==> src/rtl/radix_4_div_16x8.sv <==
// Radix-4 restoring divider, 16-bit dividend / 8-bit divisor; RADIX4_DIV_SIGNED_EN selects two's-complement operands.
// 8-cycle latency (1 for Y=0), start/done handshake; start is ignored while busy, so issue rate is one per 9 cycles.
module radix_4_div_16x8 (
    input  logic        clk,
    input  logic        rst,
    input  logic        start,
    input  logic [15:0] X,
    input  logic [7:0]  Y,
    output logic        busy,
    output logic        done,
    output logic [15:0] Q,
    output logic [7:0]  R,
    output logic        dz
);

    typedef enum logic [1:0] {
        S_IDLE = 2'd0,
        S_RUN  = 2'd1,
        S_ZERO = 2'd2
    } state_t;

    state_t      state_q, state_d;
    logic [15:0] dvd_q, dvd_d;
    logic [7:0]  d_q, d_d;
    logic [9:0]  pr_q, pr_d;
    logic [15:0] quo_q, quo_d;
    logic [2:0]  cnt_q, cnt_d;
    logic [15:0] q_out_q, q_out_d;
    logic [7:0]  r_out_q, r_out_d;
    logic        dz_q, dz_d;
    logic        done_q, done_d;

    logic [15:0] abs_x;
    logic [7:0]  abs_y;
    logic [15:0] q_fin;
    logic [7:0]  r_fin;

    logic [9:0]  t;
    logic [9:0]  d3;
    logic [10:0] diff1, diff2, diff3;
    logic [1:0]  digit;
    logic [9:0]  pr_step;

`ifdef RADIX4_DIV_SIGNED_EN
    logic sx_q, sx_d;
    logic sy_q, sy_d;

    always_comb begin
        abs_x = X[15] ? (~X + 16'd1) : X;
        abs_y = Y[7]  ? (~Y + 8'd1)  : Y;
        q_fin = (sx_q ^ sy_q) ? (~quo_d + 16'd1) : quo_d;
        r_fin = sx_q ? (~pr_d[7:0] + 8'd1) : pr_d[7:0];
    end
`else
    always_comb begin
        abs_x = X;
        abs_y = Y;
        q_fin = quo_d;
        r_fin = pr_d[7:0];
    end
`endif

    // One radix-4 step: PR < D keeps every trial difference inside 11 bits.
    always_comb begin
        t     = (pr_q << 2) | {8'd0, dvd_q[15:14]};
        d3    = {1'b0, d_q, 1'b0} + {2'b00, d_q};
        diff1 = {1'b0, t} - {3'b000, d_q};
        diff2 = {1'b0, t} - {2'b00, d_q, 1'b0};
        diff3 = {1'b0, t} - {1'b0, d3};
        if (!diff3[10]) begin
            digit   = 2'd3;
            pr_step = diff3[9:0];
        end else if (!diff2[10]) begin
            digit   = 2'd2;
            pr_step = diff2[9:0];
        end else if (!diff1[10]) begin
            digit   = 2'd1;
            pr_step = diff1[9:0];
        end else begin
            digit   = 2'd0;
            pr_step = t;
        end
    end

    always_comb begin
        state_d = state_q;
        dvd_d   = dvd_q;
        d_d     = d_q;
        pr_d    = pr_q;
        quo_d   = quo_q;
        cnt_d   = cnt_q;
        q_out_d = q_out_q;
        r_out_d = r_out_q;
        dz_d    = dz_q;
        done_d  = 1'b0;
`ifdef RADIX4_DIV_SIGNED_EN
        sx_d    = sx_q;
        sy_d    = sy_q;
`endif
        case (state_q)
            S_IDLE: begin
                if (start) begin
                    pr_d  = 10'd0;
                    cnt_d = 3'd0;
                    quo_d = 16'd0;
                    if (Y == 8'd0) begin
                        // Raw X is kept so the zero path can report its low byte.
                        state_d = S_ZERO;
                        dvd_d   = X;
                    end else begin
                        state_d = S_RUN;
                        dvd_d   = abs_x;
                        d_d     = abs_y;
`ifdef RADIX4_DIV_SIGNED_EN
                        sx_d    = X[15];
                        sy_d    = Y[7];
`endif
                    end
                end
            end
            S_RUN: begin
                dvd_d = {dvd_q[13:0], 2'b00};
                pr_d  = pr_step;
                quo_d = {quo_q[13:0], digit};
                cnt_d = cnt_q + 3'd1;
                if (cnt_q == 3'd7) begin
                    state_d = S_IDLE;
                    done_d  = 1'b1;
                    q_out_d = q_fin;
                    r_out_d = r_fin;
                    dz_d    = 1'b0;
                end
            end
            S_ZERO: begin
                state_d = S_IDLE;
                done_d  = 1'b1;
                q_out_d = 16'hFFFF;
                r_out_d = dvd_q[7:0];
                dz_d    = 1'b1;
            end
            default: state_d = S_IDLE;
        endcase
    end

    always_ff @(posedge clk) begin
        if (rst) begin
            state_q <= S_IDLE;
            dvd_q   <= 16'd0;
            d_q     <= 8'd0;
            pr_q    <= 10'd0;
            quo_q   <= 16'd0;
            cnt_q   <= 3'd0;
            q_out_q <= 16'd0;
            r_out_q <= 8'd0;
            dz_q    <= 1'b0;
            done_q  <= 1'b0;
`ifdef RADIX4_DIV_SIGNED_EN
            sx_q    <= 1'b0;
            sy_q    <= 1'b0;
`endif
        end else begin
            state_q <= state_d;
            dvd_q   <= dvd_d;
            d_q     <= d_d;
            pr_q    <= pr_d;
            quo_q   <= quo_d;
            cnt_q   <= cnt_d;
            q_out_q <= q_out_d;
            r_out_q <= r_out_d;
            dz_q    <= dz_d;
            done_q  <= done_d;
`ifdef RADIX4_DIV_SIGNED_EN
            sx_q    <= sx_d;
            sy_q    <= sy_d;
`endif
        end
    end

    assign busy = (state_q != S_IDLE);
    assign done = done_q;
    assign Q    = q_out_q;
    assign R    = r_out_q;
    assign dz   = dz_q;

endmodule

==> config.mk <==
export PLATFORM = ihp-sg13g2
export DESIGN_NAME = radix_4_div_16x8
export DESIGN_NICKNAME = d
export VERILOG_FILES = /design/src/rtl/radix_4_div_16x8.sv
export SDC_FILE = /design/constraint.sdc
export NUM_CORES = 1
export LEC_CHECK = 0
export BUFFER_PORTS_ARGS = -buffer_cell sg13g2_buf_2
export CAP_MARGIN = 10
export CORE_UTILIZATION = 40
export CTS_BUF_LIST = sg13g2_buf_8
export CTS_CLUSTER_DIAMETER = 50
export DETAILED_ROUTE_END_ITERATION = 7
export GPL_TIMING_DRIVEN = 1
export PLACE_DENSITY_LB_ADDON = 0.3
export SYNTH_ARGS = -nofsm -noshare
export SYNTH_HDL_FRONTEND = slang
export SYNTH_SLANG_ARGS = --single-unit
==> constraint.sdc <==
create_clock -name clk -period 5.1 [get_ports clk]
set_clock_uncertainty 0.1 [all_clocks]
set_input_delay 0.255 -clock clk [delete_from_list [all_inputs] [get_ports clk]]
set_output_delay 0.255 -clock clk [all_outputs]
set_load 0.02 [all_outputs]
==> ihp-sg13g2_excerpts/config.mk <==
# From ihp-sg13g2/config.mk (excerpt)
# The design's config.mk overrides what is set with ?=.
export DONT_USE_CELLS += \
sg13g2_lgcp_1 \
sg13g2_sighold \
sg13g2_slgcp_1 \
sg13g2_dfrbp_2
export IO_PLACER_V ?= Metal2
export IO_PLACER_H ?= Metal3
export MIN_ROUTING_LAYER    ?= Metal2
export MAX_ROUTING_LAYER    ?= Metal5
==> ihp-sg13g2_excerpts/tech.lef <==
# From ihp-sg13g2/lef/sg13g2_tech.lef (excerpt)
LAYER Metal2
  TYPE ROUTING ;
  DIRECTION VERTICAL ;
  PITCH 0.48 ;
  WIDTH 0.20 ;
END Metal2
LAYER Metal3
  TYPE ROUTING ;
  DIRECTION HORIZONTAL ;
  PITCH 0.42 ;
  WIDTH 0.20 ;
END Metal3
LAYER Metal4
  TYPE ROUTING ;
  DIRECTION VERTICAL ;
  PITCH 0.48 ;
  WIDTH 0.20 ;
END Metal4
LAYER Metal5
  TYPE ROUTING ;
  DIRECTION HORIZONTAL ;
  PITCH 0.42 ;
  WIDTH 0.20 ;
END Metal5
# From ihp-sg13g2/lef/sg13g2_stdcell.lef (excerpt)
SITE CoreSite
  CLASS CORE ;
  SIZE 0.48 BY 3.78 ;
END CoreSite
==> ihp-sg13g2_excerpts/setRC.tcl <==
# From ihp-sg13g2/setRC.tcl (excerpt)
# kohm/um and pF/um, for estimates until the routed wires are extracted.
set_layer_rc -layer Metal2 -resistance 2.53519E-03 -capacitance 1.69121E-04
set_layer_rc -layer Metal3 -resistance 1.54329E-03 -capacitance 1.82832E-04
set_layer_rc -layer Metal4 -resistance 6.31424E-04 -capacitance 1.66454E-04
set_layer_rc -layer Metal5 -resistance 6.84051E-04 -capacitance 8.57431E-05
set_wire_rc -signal -resistance 2.07259E-03 -capacitance 1.73072E-04
set_wire_rc -clock -resistance 2.48603E-03 -capacitance 1.44812E-04
==> ihp-sg13g2_excerpts/cells.lib <==
/* Excerpt of the cell library that the flow read, with its values unchanged. Cells: for some kinds
   of gate, the type with the most total area after synthesis (run 1). It also covers part of the
   worst setup path after synthesis (run 1). Some of that path's arcs have their delay table, in
   full. Where several tables fit an arc's edges, the slowest sets its delay; tables that set no
   delay on this path are left out. Further tables are examples, with their first few index points
   only. Everything else is left out. */
/* ihp-sg13g2/lib/sg13g2_stdcell_typ_1p20V_25C.lib */
library (sg13g2_stdcell_typ_1p20V_25C) {
  delay_model : table_lookup;
  capacitive_load_unit (1,pf);
  leakage_power_unit : "1pW";
  time_unit : "1ns";
  voltage_unit : "1V";
  nom_temperature : 25;
  nom_voltage : 1.2;
  operating_conditions (sg13g2_stdcell_typ_1p20V_25C) {
    process : 1;
    temperature : 25;
    voltage : 1.2;
  }
  power_lut_template (POWER_7x7ds1) {
    variable_1 : input_transition_time;
    variable_2 : total_output_net_capacitance;
  }
  lu_table_template (TIMING_DELAY_7x7ds1) {
    variable_1 : input_net_transition;
    variable_2 : total_output_net_capacitance;
  }
  power_lut_template (passive_POWER_7x1ds1) {
    variable_1 : input_transition_time;
  }
  cell (sg13g2_a21o_2) {
    area : 14.5152;
    pin (X) {
      direction : "output";
      function : "((A1*A2)+B1)";
      timing () {
        related_pin : "A2";
        timing_sense : positive_unate;
        timing_type : combinational;
        when : "!B1";
        cell_fall (TIMING_DELAY_7x7ds1) {
          index_1 ("0.0186, 0.0966, 0.174, 0.3294, 0.6408, 1.263, 2.5074");
          index_2 ("0.001, 0.0468, 0.078, 0.1296, 0.216, 0.36, 0.6");
          values ( \
            "0.125686, 0.20309, 0.240472, 0.299287, 0.395544, 0.555108, 0.820235", \
            "0.157745, 0.235208, 0.272843, 0.331811, 0.428148, 0.587693, 0.852965", \
            "0.181923, 0.260682, 0.298425, 0.357373, 0.453859, 0.613546, 0.879225", \
            "0.220643, 0.302597, 0.340748, 0.400041, 0.496714, 0.656309, 0.921652", \
            "0.276506, 0.365277, 0.404699, 0.464447, 0.561327, 0.721176, 0.986744", \
            "0.351383, 0.452572, 0.494407, 0.556506, 0.653205, 0.812405, 1.07823", \
            "0.454131, 0.574304, 0.621021, 0.686321, 0.785019, 0.94519, 1.20977" \
          );
        }
      }
    }
    pin (A1) {
      direction : "input";
      capacitance : 0.00289873;
    }
    pin (A2) {
      direction : "input";
      capacitance : 0.00289238;
    }
    pin (B1) {
      direction : "input";
      capacitance : 0.00274853;
    }
  }
  cell (sg13g2_a21oi_1) {
    area : 9.072;
    cell_leakage_power : 114.477;
    pin (Y) {
      direction : "output";
      function : "!((A1*A2)+B1)";
      internal_power () {
        related_pin : "B1";
        rise_power (POWER_7x7ds1) {
          index_1 ("0.0186, 0.0966, 0.174");
          index_2 ("0.001, 0.0234");
          values ( \
            "0.00220478, 0.00264468", \
            "0.00214634, 0.00240001", \
            "0.00229774, 0.00232475" \
          );
        }
      }
    }
    pin (A1) {
      direction : "input";
      capacitance : 0.00301392;
    }
    pin (A2) {
      direction : "input";
      capacitance : 0.00304949;
    }
    pin (B1) {
      direction : "input";
      capacitance : 0.00287829;
    }
  }
  cell (sg13g2_dfrbpq_1) {
    area : 48.9888;
    cell_leakage_power : 510.516;
    pin (Q) {
      direction : "output";
      function : "IQ";
    }
    pin (CLK) {
      direction : "input";
      capacitance : 0.00276968;
      internal_power () {
        rise_power (passive_POWER_7x1ds1) {
          index_1 ("0.0186, 0.0966, 0.174");
          values ( \
            "0.0110468, 0.0106605, 0.0106869" \
          );
        }
      }
    }
    pin (D) {
      direction : "input";
      capacitance : 0.00141962;
    }
    pin (RESET_B) {
      direction : "input";
      capacitance : 0.00508666;
    }
    ff (IQ,IQN) {
      clear : "RESET_B'";
      clocked_on : "CLK";
      next_state : "D";
    }
  }
  cell (sg13g2_nand2_1) {
    area : 7.2576;
    cell_leakage_power : 81.2456;
    pin (Y) {
      direction : "output";
      function : "!(A*B)";
    }
    pin (A) {
      direction : "input";
      capacitance : 0.00288593;
    }
    pin (B) {
      direction : "input";
      capacitance : 0.00297812;
    }
  }
  cell (sg13g2_nand3_1) {
    area : 9.072;
    pin (Y) {
      direction : "output";
      function : "!(A*B*C)";
      timing () {
        related_pin : "B";
        timing_sense : negative_unate;
        timing_type : combinational;
        cell_fall (TIMING_DELAY_7x7ds1) {
          index_1 ("0.0186, 0.0966, 0.174, 0.3294, 0.6408, 1.263, 2.5074");
          index_2 ("0.001, 0.0234, 0.039, 0.0648, 0.108, 0.18, 0.3");
          values ( \
            "0.0533148, 0.188643, 0.281644, 0.435409, 0.692412, 1.12095, 1.83511", \
            "0.0793009, 0.223065, 0.316535, 0.470481, 0.727995, 1.15692, 1.87092", \
            "0.0964369, 0.254611, 0.349713, 0.504202, 0.761771, 1.19054, 1.9057", \
            "0.119542, 0.308527, 0.411013, 0.569884, 0.82877, 1.25777, 1.97299", \
            "0.151558, 0.395689, 0.514605, 0.689952, 0.960926, 1.39386, 2.10871", \
            "0.19783, 0.52577, 0.675432, 0.886294, 1.19177, 1.65365, 2.38264", \
            "0.268195, 0.709684, 0.911292, 1.18024, 1.55747, 2.09096, 2.88425" \
          );
        }
      }
    }
    pin (A) {
      direction : "input";
      capacitance : 0.00287977;
    }
    pin (B) {
      direction : "input";
      capacitance : 0.00300949;
    }
    pin (C) {
      direction : "input";
      capacitance : 0.00297917;
    }
  }
  cell (sg13g2_o21ai_1) {
    area : 9.072;
    cell_leakage_power : 126.64;
    pin (Y) {
      direction : "output";
      function : "!((A1+A2)*B1)";
      timing () {
        related_pin : "A2";
        timing_sense : negative_unate;
        timing_type : combinational;
        cell_fall (TIMING_DELAY_7x7ds1) {
          index_1 ("0.0186, 0.0966, 0.174, 0.3294, 0.6408, 1.263, 2.5074");
          index_2 ("0.001, 0.0234, 0.039, 0.0648, 0.108, 0.18, 0.3");
          values ( \
            "0.0393224, 0.133673, 0.19786, 0.304057, 0.481726, 0.777599, 1.27088", \
            "0.0625656, 0.168741, 0.233757, 0.340186, 0.518086, 0.81456, 1.30742", \
            "0.0752713, 0.197652, 0.26575, 0.373535, 0.551716, 0.848064, 1.34173", \
            "0.0903018, 0.244209, 0.320506, 0.435625, 0.617644, 0.914489, 1.40805", \
            "0.105905, 0.314431, 0.408094, 0.540585, 0.739224, 1.04678, 1.54334", \
            "0.119384, 0.412472, 0.536391, 0.703169, 0.938571, 1.28172, 1.80436", \
            "0.127418, 0.532428, 0.707497, 0.935265, 1.23622, 1.65535, 2.25106" \
          );
        }
      }
    }
    pin (A1) {
      direction : "input";
      capacitance : 0.00337155;
    }
    pin (A2) {
      direction : "input";
      capacitance : 0.0033406;
    }
    pin (B1) {
      direction : "input";
      capacitance : 0.00320963;
    }
  }
}
=== Use of the excerpt's cells after synthesis (run 1) ===
{| class="wikitable"
|+ Cells by type
! cell type !! number !! total area (um^2)
|-
| dfrbpq_1 || 79 || 3870.1
|-
| a21oi_1 || 70 || 635.0
|-
| nand2_1 || 71 || 515.3
|-
| o21ai_1 || 47 || 426.4
|-
| nand3_1 || 15 || 136.1
|-
| a21o_2 || 1 || 14.5
|-
| other types (26) || 341 || 3474.9
|-
| all cells || 624 || 9072.3
|}

=== Cell delays on the worst setup path before layout (run 1) ===
OpenSTA, ideal clock, no wires.

* Path kind: reg2reg
* Launch clock arrival: 0.0000 ns

{| class="wikitable"
|+ Arc by arc
! cell type !! timing arc !! transitions !! input slew (ns) !! fanout !! load (pF) !! arc delay (ns)
|-
| dfrbpq_1 || CLK -> Q || rise -> rise || 0.0000 || 1 || 0.0173 || 0.1948
|-
| buf_16 || A -> X || rise -> rise || 0.0798 || 8 || 0.0306 || 0.0915
|-
| xor2_1 || A -> X || rise -> rise || 0.0244 || 2 || 0.0065 || 0.1076
|-
| o21ai_1 || A2 -> Y || rise -> fall || 0.0820 || 1 || 0.0030 || 0.0673
|-
| a221oi_1 || A2 -> Y || fall -> rise || 0.0390 || 3 || 0.0118 || 0.2225
|-
| nand3_1 || B -> Y || rise -> fall || 0.2141 || 2 || 0.0057 || 0.1374
|-
| a21o_2 || A2 -> X || fall -> fall || 0.0948 || 4 || 0.0116 || 0.1750
|-
| nand3_1 || B -> Y || fall -> rise || 0.0438 || 2 || 0.0057 || 0.0527
|-
| and4_1 || C -> X || rise -> rise || 0.0543 || 1 || 0.0027 || 0.1548
|-
| buf_2 || A -> X || rise -> rise || 0.0379 || 6 || 0.0178 || 0.0911
|-
| nand2_1 || A -> Y || rise -> fall || 0.0481 || 1 || 0.0026 || 0.0459
|-
| buf_2 || A -> X || fall -> fall || 0.0331 || 9 || 0.0330 || 0.1110
|-
| mux2_1 || S -> X || fall -> rise || 0.0623 || 1 || 0.0052 || 0.1472
|-
| xor2_1 || B -> X || rise -> rise || 0.0418 || 2 || 0.0071 || 0.1191
|-
| o21ai_1 || A2 -> Y || rise -> fall || 0.0943 || 1 || 0.0014 || 0.0639
|}

* Data arrival time: 1.7819 ns
* Data required time: 4.8753 ns
* Slack: 3.0934 ns

==> impl_metrics.json, run 1 <==
{
  "clkTransAtPathRegs_ps": 30,
  "powerDensity_nw_per_um2": 165,
  "synth.distinct_cells": 32,
  "dp.cells": 755,
  "cp_max_fo": 7,
  "ant_nets": 0,
  "drive_gt1_share_pct": 9.31,
  "coreArea_um2": 22100,
  "htree_levels": 4,
  "crit_path_cell_trace": "buf_1 > buf_1 > xor2_1 > xnor2_1 > nand3b_1 > a21o_2 > nand3_1 > nand4_1 > o21ai_1 > nand4_1 > or4_1 > nand3_1",
  "min_path_cells": 3,
  "hold_viol_final": 0,
  "cap_violations": 0,
  "postCtsResizedCells": 0,
  "violations": "fanout limit",
  "crit_slowest_cell": "nand4_1",
  "cts_made_buffers": 17,
  "initial_utilization_pct": 41.0,
  "die_h_um": 186,
  "wl_per_cell_um": 23.7,
  "r2r_slack_ps": 2510,
  "min_path_type": "input port to register",
  "clock_latency_ps": 230,
  "diodes": 0,
  "cp-end-kind": "register",
  "grt_max_degree": 17,
  "num-nets-final": 801,
  "ir_worst_vdd_uv": 2070,
  "slew_headroom_pct": 84.6,
  "drtIter0Drc": 295,
  "syn_area_per_cell_um2": 14.5,
  "rows": 39,
  "synth-seq-area-share_pct": 42.7,
  "reg2reg_to": "R[1]",
  "drc": 0,
  "syn_area_um2": 9070,
  "port_buffers": 53,
  "holdPathEnd": "d_q[0]",
  "stdcell_count": 773,
  "period_minus_slack_ps": 2590,
  "hold_slack_ps": 104,
  "area.growth.synth_to_final_pct": 13.9,
  "first_pass_iters": 4,
  "maxSlewViolCount": 0,
  "r2r_start": "d_q[5]",
  "cts_tree": "done",
  "status": "complete, but fails checks",
  "ys_warn_count": 1,
  "grt_pass1_vias": 4752,
  "required_ps": 5110,
  "die_w_um": 186,
  "p_total_w": 0.00171,
  "cts_setup_buffers": 0,
  "gp_congestion": 0.498,
  "vias_per_cell": 5.96,
  "tns_ps": 0,
  "cp.arrival_ps": 2600,
  "antenna_found_initial": 0,
  "setup_viol": 0,
  "max_freq_mhz": 386,
  "critPathBufInv": 2,
  "crit_family": "simple AND/OR/NAND/NOR gates",
  "ys_ff_latch": 79,
  "p_leak_nw": 772,
  "syn_inst": 624,
  "gr-total-overflow": 0,
  "dp.final_hpwl_mm": 14.7,
  "io_pins": 54,
  "grt_usage_pct": 7.46,
  "grt_pass1_wl_mm": 29.7,
  "wl_mm": 18.3,
  "synth_ff_type": "dfrbpq_1",
  "worstHoldStart": "Y[0]",
  "worstSetupPathType": "register to register",
  "startpoint_type": "register",
  "clockBufferDepth": 2,
  "reg2reg_depth": 12,
  "post-route-period-util_pct": 50.8,
  "drv_fanout": 1,
  "crit_path_max_incr_delay_ps": 280,
  "taps": 0,
  "via_count": 4605,
  "die_area_um2": 34500,
  "cts-root-buf": "buf_8",
  "rsz0062_at_grt": "no",
  "worst_slew_pin_slew_ps": 387,
  "cts.sinks": 79,
  "ctsHoldBuffers": 0
}
-- per-stage QoR --
step | utilization (%) | cell area [um^2] | worst slack (ps)
after floorplan | - | 9640 | 3090
after CTS | 46.7 | 10300 | 2520
after global routing | 46.7 | 10300 | 2290
after global placement | 44.8 | 9930 | 2600
after detailed placement | 44.8 | 9930 | 2550
final | 46.7 | 10300 | 2510
-- power by group --
group	switching (W)	internal [W]
Combinational	0.000247	0.000160
Clock	0.000160	0.000243
Sequential	0.0000202	0.000874
-- cells in the final DEF (no fill, tap or decap) --
cell type  count
tiehi         79
nor2_1        58
a22oi_1       39
inv_1         26
nor3_2         1
or2_1         15
nor2b_1       25
a21o_1         6
dfrbpq_1      79
and4_1         1
nor4_1         4
nand3_1       15
xor2_1        14
buf_2         53
buf_1         54
or4_1          2
a21oi_1       70
a221oi_1      13
nand2b_1      23
a21o_2         1
nand3b_1       8
nand4_1        6
buf_8         17
mux2_1         7
xnor2_1       18
and3_1         5
nor3_1         6
and2_1        10
o21ai_1       47
nand2_1       71
-- routing by layer --
| layer | wire (um) | GRT usage [%] | part of all wire (%) |
|---|---|---|---|
| Metal2 | 9770 | 18.7 | 53 |
| Metal3 | 8000 | 11.7 | 44 |
| Metal4 | 570 | 0.195 | 3.1 |
| Metal5 | 0 | 0 | 0 |
-- area by class of cell --
cell class	instances	area [um^2]
timing repair buffer	107	873
inverter	25	136
fill	1385	11800
sequential	79	3870
tie	79	573
multi-input combinational	465	4480
clock buffer	17	401
clock inverter	1	5.44
-- sequential cells by signal (all words and copies together), names as in the netlist --
register / cells
R: 8
cnt_q: 3
dz: 1
d_q: 8
quo_q: 16
state_q: 2
done: 1
dvd_q: 16
Q: 16
pr_q: 8
-- cell usage after synthesis, drive strengths merged, types with 13 or more instances --
library cell	n	area share [%]
dfrbpq	79	43
or2	15	1.5
nand2	71	5.7
xor2	14	2.2
a22oi	39	4.7
nor2b	25	2.5
o21ai	47	4.7
a21oi	70	7.0
xnor2	18	2.9
nor2	58	4.6
buf	54	6.4
nand3	15	1.5
inv	25	1.5
nand2b	23	2.3
a221oi	13	2.1
-- worst max-delay path by stage --
stage,startpoint,endpoint,slack [ps],cells after the start
after global placement,pr_q[0],pr_q[5],2600,13
after detailed placement,d_q[5],pr_q[5],2550,13
after global routing,d_q[5],pr_q[5],2290,14
after CTS,d_q[5],pr_q[5],2520,13
after floorplan,d_q[2],R[5],3090,14
final,d_q[5],R[1],2510,12
-- worst register-to-register path: stages, from the launching register on --
cell and delay [ps]:
dfrbpq_1 240, buf_1 170, buf_1 200, xor2_1 240, xnor2_1 170, nand3b_1 140
a21o_2 180, nand3_1 70, nand4_1 230, o21ai_1 150, nand4_1 280, or4_1 250
nand3_1 50
-- cell families after synthesis --
logic type	Yosys count	synth area share, %
other cells	1	0.0800
xor+xnor	32	5.12
simple gates	250	23.4
flops	79	42.7
compound gates	176	19.4
buf+inv	79	7.90
mux	7	1.40
Power figures use the tool's default switching activity.
==> inputs of run 2 (changes only) <==
--- a/config.mk
+++ b/config.mk
@@ -5,6 +5,7 @@
 export SDC_FILE = /design/constraint.sdc
 export NUM_CORES = 1
 export LEC_CHECK = 0
+export ABC_AREA = 1
 export BUFFER_PORTS_ARGS = -buffer_cell sg13g2_buf_2
 export CAP_MARGIN = 10
 export CORE_UTILIZATION = 40
==> constraint.sdc (replaced) <==
create_clock -name clk -period 2.64 [get_ports clk]
set_clock_uncertainty 0.1 [all_clocks]
set_input_delay 0.132 -clock clk [delete_from_list [all_inputs] [get_ports clk]]
set_output_delay 0.132 -clock clk [all_outputs]
set_load 0.02 [all_outputs]
==> impl_metrics.json, run 2 <==
{
  "status": "complete, but fails checks",
  "violations": "fanout limit",
  "maxSlewViolCount": 0,
  "postCtsResizedCells": 0,
  "startpoint_type": "register",
  "p_leak_nw": 732,
  "die_h_um": 182,
  "syn_inst": 590,
  "worstSetupPathType": "register to register",
  "finalInstanceArea_um2": 9950,
  "synth_area_leaders": "dfrbpq_1 (45%), nand2_1 (7.5%), a21oi_1 (6.6%), xnor2_1 (5.4%), o21ai_1 (4.7%)",
  "nFillCells": 1302,
  "first_pass_iters": 4,
  "cts_made_buffers": 17,
  "powerDensity_nw_per_um2": 367,
  "cp_max_fo": 8,
  "diodes": 0,
  "synthTopCellsByCount": "nand2_1 (89), dfrbpq_1 (79), a21oi_1 (63)",
  "clock_latency_ps": 230,
  "initial_utilization_pct": 41.0,
  "ys_ff_latch": 79,
  "reg2reg_depth": 20,
  "hold_viol_final": 0,
  "drc": 0,
  "synth_top_area_share_pct": 44.9,
  "grt_usage_pct": 6.74,
  "port_buffers": 53,
  "dpl-instance-area_um2": 9470,
  "clkTransAtPathRegs_ps": 30,
  "rows": 38,
  "required_ps": 2650,
  "drive_gt1_share_pct": 14.7,
  "yosys.area.top_type": "dfrbpq_1",
  "grt_pass1_wl_mm": 26.1,
  "synth_ff_type": "dfrbpq_1",
  "mostFrequentLayoutCells": "nand2_1 (89), dfrbpq_1 (79), tiehi (79)",
  "cp-end-kind": "register",
  "tns_ps": 0,
  "period_minus_slack_ps": 2390,
  "drtIter0Drc": 226,
  "synth-seq-area-share_pct": 44.9,
  "post-route-period-util_pct": 90.3,
  "ir_worst_vdd_uv": 12200,
  "drv_fanout": 1,
  "die_area_um2": 33100,
  "antenna_found_initial": 0,
  "slew_headroom_pct": 77.4,
  "via_count": 4115,
  "min_path_type": "input port to register",
  "gr-total-overflow": 0,
  "syn_area_per_cell_um2": 14.6,
  "dp.final_hpwl_mm": 12.8,
  "die_w_um": 182,
  "cts_tree": "done",
  "gp_congestion": 0.506,
  "final_common_cell": "nand2_1",
  "grt_pass1_vias": 4336,
  "grt_max_degree": 17,
  "htree_levels": 4,
  "yosysMostFrequentCell": "nand2_1",
  "taps": 0,
  "wl_mm": 15.9,
  "ant_nets": 0,
  "wl_per_cell_um": 21.4,
  "place_ws_ps": 144,
  "setup_viol": 0,
  "max_freq_mhz": 419,
  "cap_violations": 0,
  "coreArea_um2": 21000,
  "synth.distinct_cells": 30,
  "cp.arrival_ps": 2390,
  "rsz0062_at_grt": "no",
  "fin_ws_ps": 255,
  "min_path_cells": 4,
  "cts-root-buf": "buf_8",
  "cts.sinks": 79,
  "clockBufferDepth": 2,
  "num-nets-final": 772,
  "syn_area_um2": 8620,
  "ys_warn_count": 1,
  "vias_per_cell": 5.53,
  "io_pins": 54,
  "worst_slew_pin_slew_ps": 566,
  "area.growth.synth_to_final_pct": 15.5
}
==> run 2: cell count changes in the layout (fill, tap and decap cells not counted), moves of 12 or more <==
cell      delta
nand2_2     +21
nand2_1     +18
xnor2_1     +14
a22oi_1     -13
nand2b_1    -13
nand3_1     +13
buf_1       -12
inv_1       +12
or2_1       -12
==> run 2: cell type report <==
cell class | count | area [um^2] | area share, %
sequential | 79 | 3870 | 38.9
tie | 79 | 573 | 5.76
timing repair buffer | 99 | 849 | 8.53
clock buffer | 17 | 401 | 4.03
clock inverter | 1 | 5.44 | 0.0547
inverter | 43 | 259 | 2.61
multi-input combinational | 426 | 4000 | 40.1
==> run 2: critical path, stage by stage, from the launching register on <==
cell      delay, ps
dfrbpq_1        310
xor2_1          160
nor2b_2          80
a21oi_2          50
a21oi_2         100
nand2_2          50
o21ai_1          70
nand2_1          80
o21ai_1          90
nand2_2          70
o21ai_1          80
nand3_1         120
buf_4           110
nand2_2          60
buf_1           160
nand3_1         110
nand3_1          60
a21oi_1          70
o21ai_1         150
nand3_1         140
nand2_1          60
==> run 2: kinds of logic after synthesis <==
logic type,after synthesis,share of synthesized area [%]
DFF,79,44.9
other,1,0.0842
AOI/OAI and AO/OA,151,17.5
buffers and inverters,84,8.67
and+or+nand+nor,239,22.8
xor gates and xnor gates,36,6.06
==> run 2: per-layer routing <==
metal	vias to the layer above	track usage [%]	wire [um]	share of wire [%]
Metal5	-	0	0	0
Metal4	0	0	160	1.0
Metal3	38	11.2	7430	47
Metal2	1830	16.3	8340	52
Metal1	2247	-	-	-
==> run 2: path summary, 6_finish.rpt <==
kind / from / to / slack (ps)
setup / recovery: d_q[1] / R[6] / 250
hold / removal: Y[2] / state_q[1] / 20
setup reg to reg: d_q[1] / R[6] / 250
hold reg to reg: cnt_q[1] / cnt_q[1] / 190
==> run 2: power by group <==
group / internal [W] / switching (W)
registers: 0.00172 / 0.0000645
logic: 0.000413 / 0.000678
clock network: 0.000469 / 0.000311
total: 0.00260 / 0.00105
==> run 2: repair_timing <==
item                                    in CTS  in global routing
endpoints found under the hold margin        1                  2
setup buffers                                0                  3
hold buffers                                 1                  2
endpoints found under the setup margin       0                  4
==> run 2: through the flow <==
| step | instances | power, W | utilization (%) | hold slack [ps] |
|---|---|---|---|---|
| 3_5_place_dp | 720 | 0.00285 | 45.0 | 185 |
| 2_1_floorplan | 668 | 0.00268 | - | 142 |
| 4_1_cts | 739 | 0.00365 | 47.0 | 2.29 |
| 5_1_grt | 744 | 0.00386 | 47.3 | 9.60 |
| 3_3_place_gp | 720 | 0.00285 | 45.0 | 172 |
| 6_report | 744 | 0.00366 | 47.3 | 15.5 |
==> inputs of run 3 (changes only) <==
--- a/config.mk
+++ b/config.mk
@@ -13,7 +13,7 @@
 export CTS_CLUSTER_DIAMETER = 50
 export DETAILED_ROUTE_END_ITERATION = 7
 export GPL_TIMING_DRIVEN = 1
-export PLACE_DENSITY_LB_ADDON = 0.3
+export PLACE_DENSITY = 0.71
 export SYNTH_ARGS = -nofsm -noshare
 export SYNTH_HDL_FRONTEND = slang
 export SYNTH_SLANG_ARGS = --single-unit
==> impl_metrics.json, run 3 (synthesized netlist as in run 2, its figures left out) <==
{
  "status": "complete, but fails checks",
  "violations": "fanout limit",
  "cts_tree": "done",
  "ant_nets": 0,
  "drc": 0,
  "maxSlewViolCount": 0,
  "post-route-period-util_pct": 88.7,
  "cp_max_fo": 8,
  "rsz0062_at_grt": "no",
  "crit_top_cell": "a21oi_2",
  "initial_utilization_pct": 41.0,
  "antenna_found_initial": 0,
  "startpoint_type": "register",
  "clock_latency_ps": 230,
  "grt-busiest-layer": "Metal2",
  "diodes": 0,
  "crit_path_cell_trace": "xor2_1 > nor2_1 > a21oi_2 > a21oi_2 > o21ai_1 > a21oi_2 > nand2_1 > nand3_1 > a21oi_2 > inv_4 > buf_1 > a21oi_1 > o21ai_1 > nand3_1 > nand2_1 > o21ai_1 > nand3_1 > nand2_1",
  "area.growth.synth_to_final_pct": 15.4,
  "taps": 0,
  "min_path_type": "input port to register",
  "cp.arrival_ps": 2350,
  "coreArea_um2": 21000,
  "power_frac_seq_pct": 48.8,
  "clkTransAtPathRegs_ps": 30,
  "worstSetupPathType": "register to register",
  "cap_violations": 0,
  "grt_pass1_wl_mm": 26.4,
  "dp.final_hpwl_mm": 12.9,
  "grt_util_metal2_pct": 17.4,
  "p_int_w": 0.00259,
  "postCtsResizedCells": 0,
  "clockBufferDepth": 2,
  "htree_levels": 4,
  "worst_slew_pin_slew_ps": 515,
  "wl_mm": 16.2,
  "via_count": 4160,
  "first_pass_iters": 4,
  "vias_per_cell": 5.60,
  "switching_share_pct": 29.0,
  "cp-end-kind": "register",
  "grt_util_metal3_pct": 10.7,
  "max_freq_mhz": 427,
  "rows": 38,
  "die_w_um": 182,
  "crit_slowest_cell": "dfrbpq_1",
  "grt_max_degree": 17,
  "grt_usage_pct": 6.84,
  "p_clk_share_pct": 21.6,
  "crit_family": "compound AO/OA/AOI/OAI gates",
  "worstHoldStart": "Y[2]",
  "num-nets-final": 771,
  "p_leak_nw": 730,
  "ir_worst_vdd_uv": 5220,
  "combPwrFrac_pct": 29.6,
  "critPathBufInv": 2,
  "switching_power_w": 0.00106,
  "drive_gt1_share_pct": 14.5,
  "slew_headroom_pct": 79.4,
  "wl_per_cell_um": 21.8,
  "cts-root-buf": "buf_8",
  "cts_made_buffers": 17,
  "period_minus_slack_ps": 2340,
  "die_h_um": 182,
  "r2r_start": "d_q[1]",
  "io_pins": 54,
  "gr-usage-metal4_pct": 0.0543,
  "hold_slack_ps": 19.3,
  "hold_viol_final": 0,
  "cts.sinks": 79,
  "gr-total-overflow": 0,
  "final_common_cell": "nand2_1",
  "port_buffers": 53,
  "drtIter0Drc": 269,
  "tns_ps": 0,
  "drv_fanout": 1,
  "gp_congestion": 0.524,
  "grt_pass1_vias": 4282,
  "powerDensity_nw_per_um2": 367,
  "setup_viol": 0,
  "crit_start": "d_q[1]",
  "crit_path_max_incr_delay_ps": 310,
  "die_area_um2": 33100,
  "required_ps": 2650,
  "mostFrequentLayoutCells": "nand2_1 (89), dfrbpq_1 (79), tiehi (79)"
}
[run 3: cell count changes in the layout (fill, tap and decap cells not counted), sizes merged]
cell,change
dlygate4sd3,+1
buf,-2
[run 3: worst paths after layout]
check | endpoint | slack, ps | cells after the start
worst max-delay path | R[4] | 300 | 18
worst min-delay path | d_q[2] | 20 | 3
worst max register to register | R[4] | 300 | 18
worst min register to register | cnt_q[2] | 190 | 2
[run 3: timing repair]
action | CTS | global route
setup buffers | 0 | 2
hold buffers | 2 | 2
setup endpoints to repair | 0 | 1
endpoints found under the hold margin | 4 | 2
[run 3: tightest hold or removal path: stages]
cell and delay [ps]:
buf_2 60, o21ai_1 90, a21oi_1 30
[run 3: power groups by stage]
| stage | combinational [W] | clock, W | sequential (W) |
|---|---|---|---|
| after CTS | 0.00106 | 0.000804 | 0.00178 |
| final | 0.00108 | 0.000788 | 0.00178 |
| after global placement | 0.00103 | 0 | 0.00180 |
| after global routing | 0.00120 | 0.000853 | 0.00179 |
| after floorplan | 0.000920 | 0 | 0.00176 |
| after detailed placement | 0.00104 | 0 | 0.00180 |
[run 3: area by class of cell]
type | count | area (um^2)
Tie cell | 79 | 573
Multi-Input combinational cell | 426 | 4000
Clock inverter | 1 | 5.44
Clock buffer | 17 | 401
Fill cell | 1293 | 11100
Inverter | 43 | 259
Sequential cell | 79 | 3870
Timing Repair Buffer | 98 | 844
[run 3: per-layer routing]
metal | routed length, um | part of all wire, %
Metal4 | 366 | 2.3
Metal2 | 8620 | 53
Metal5 | 0 | 0
Metal3 | 7250 | 45
[run 3: per-stage QoR]
| step | power [W] | setup WS (ps) | instance area, um^2 | utilization [%] | instances |
|---|---|---|---|---|---|
| finish | 0.00365 | 299 | 9950 | 47.3 | 743 |
| global route | 0.00385 | 99.6 | 9950 | 47.3 | 743 |
| CTS | 0.00364 | 247 | 9900 | 47.1 | 739 |
| detailed placement | 0.00284 | 267 | 9460 | 45.0 | 719 |
| global placement | 0.00282 | 381 | 9460 | 45.0 | 719 |
| floorplan | 0.00268 | 775 | 9190 | - | 668 |
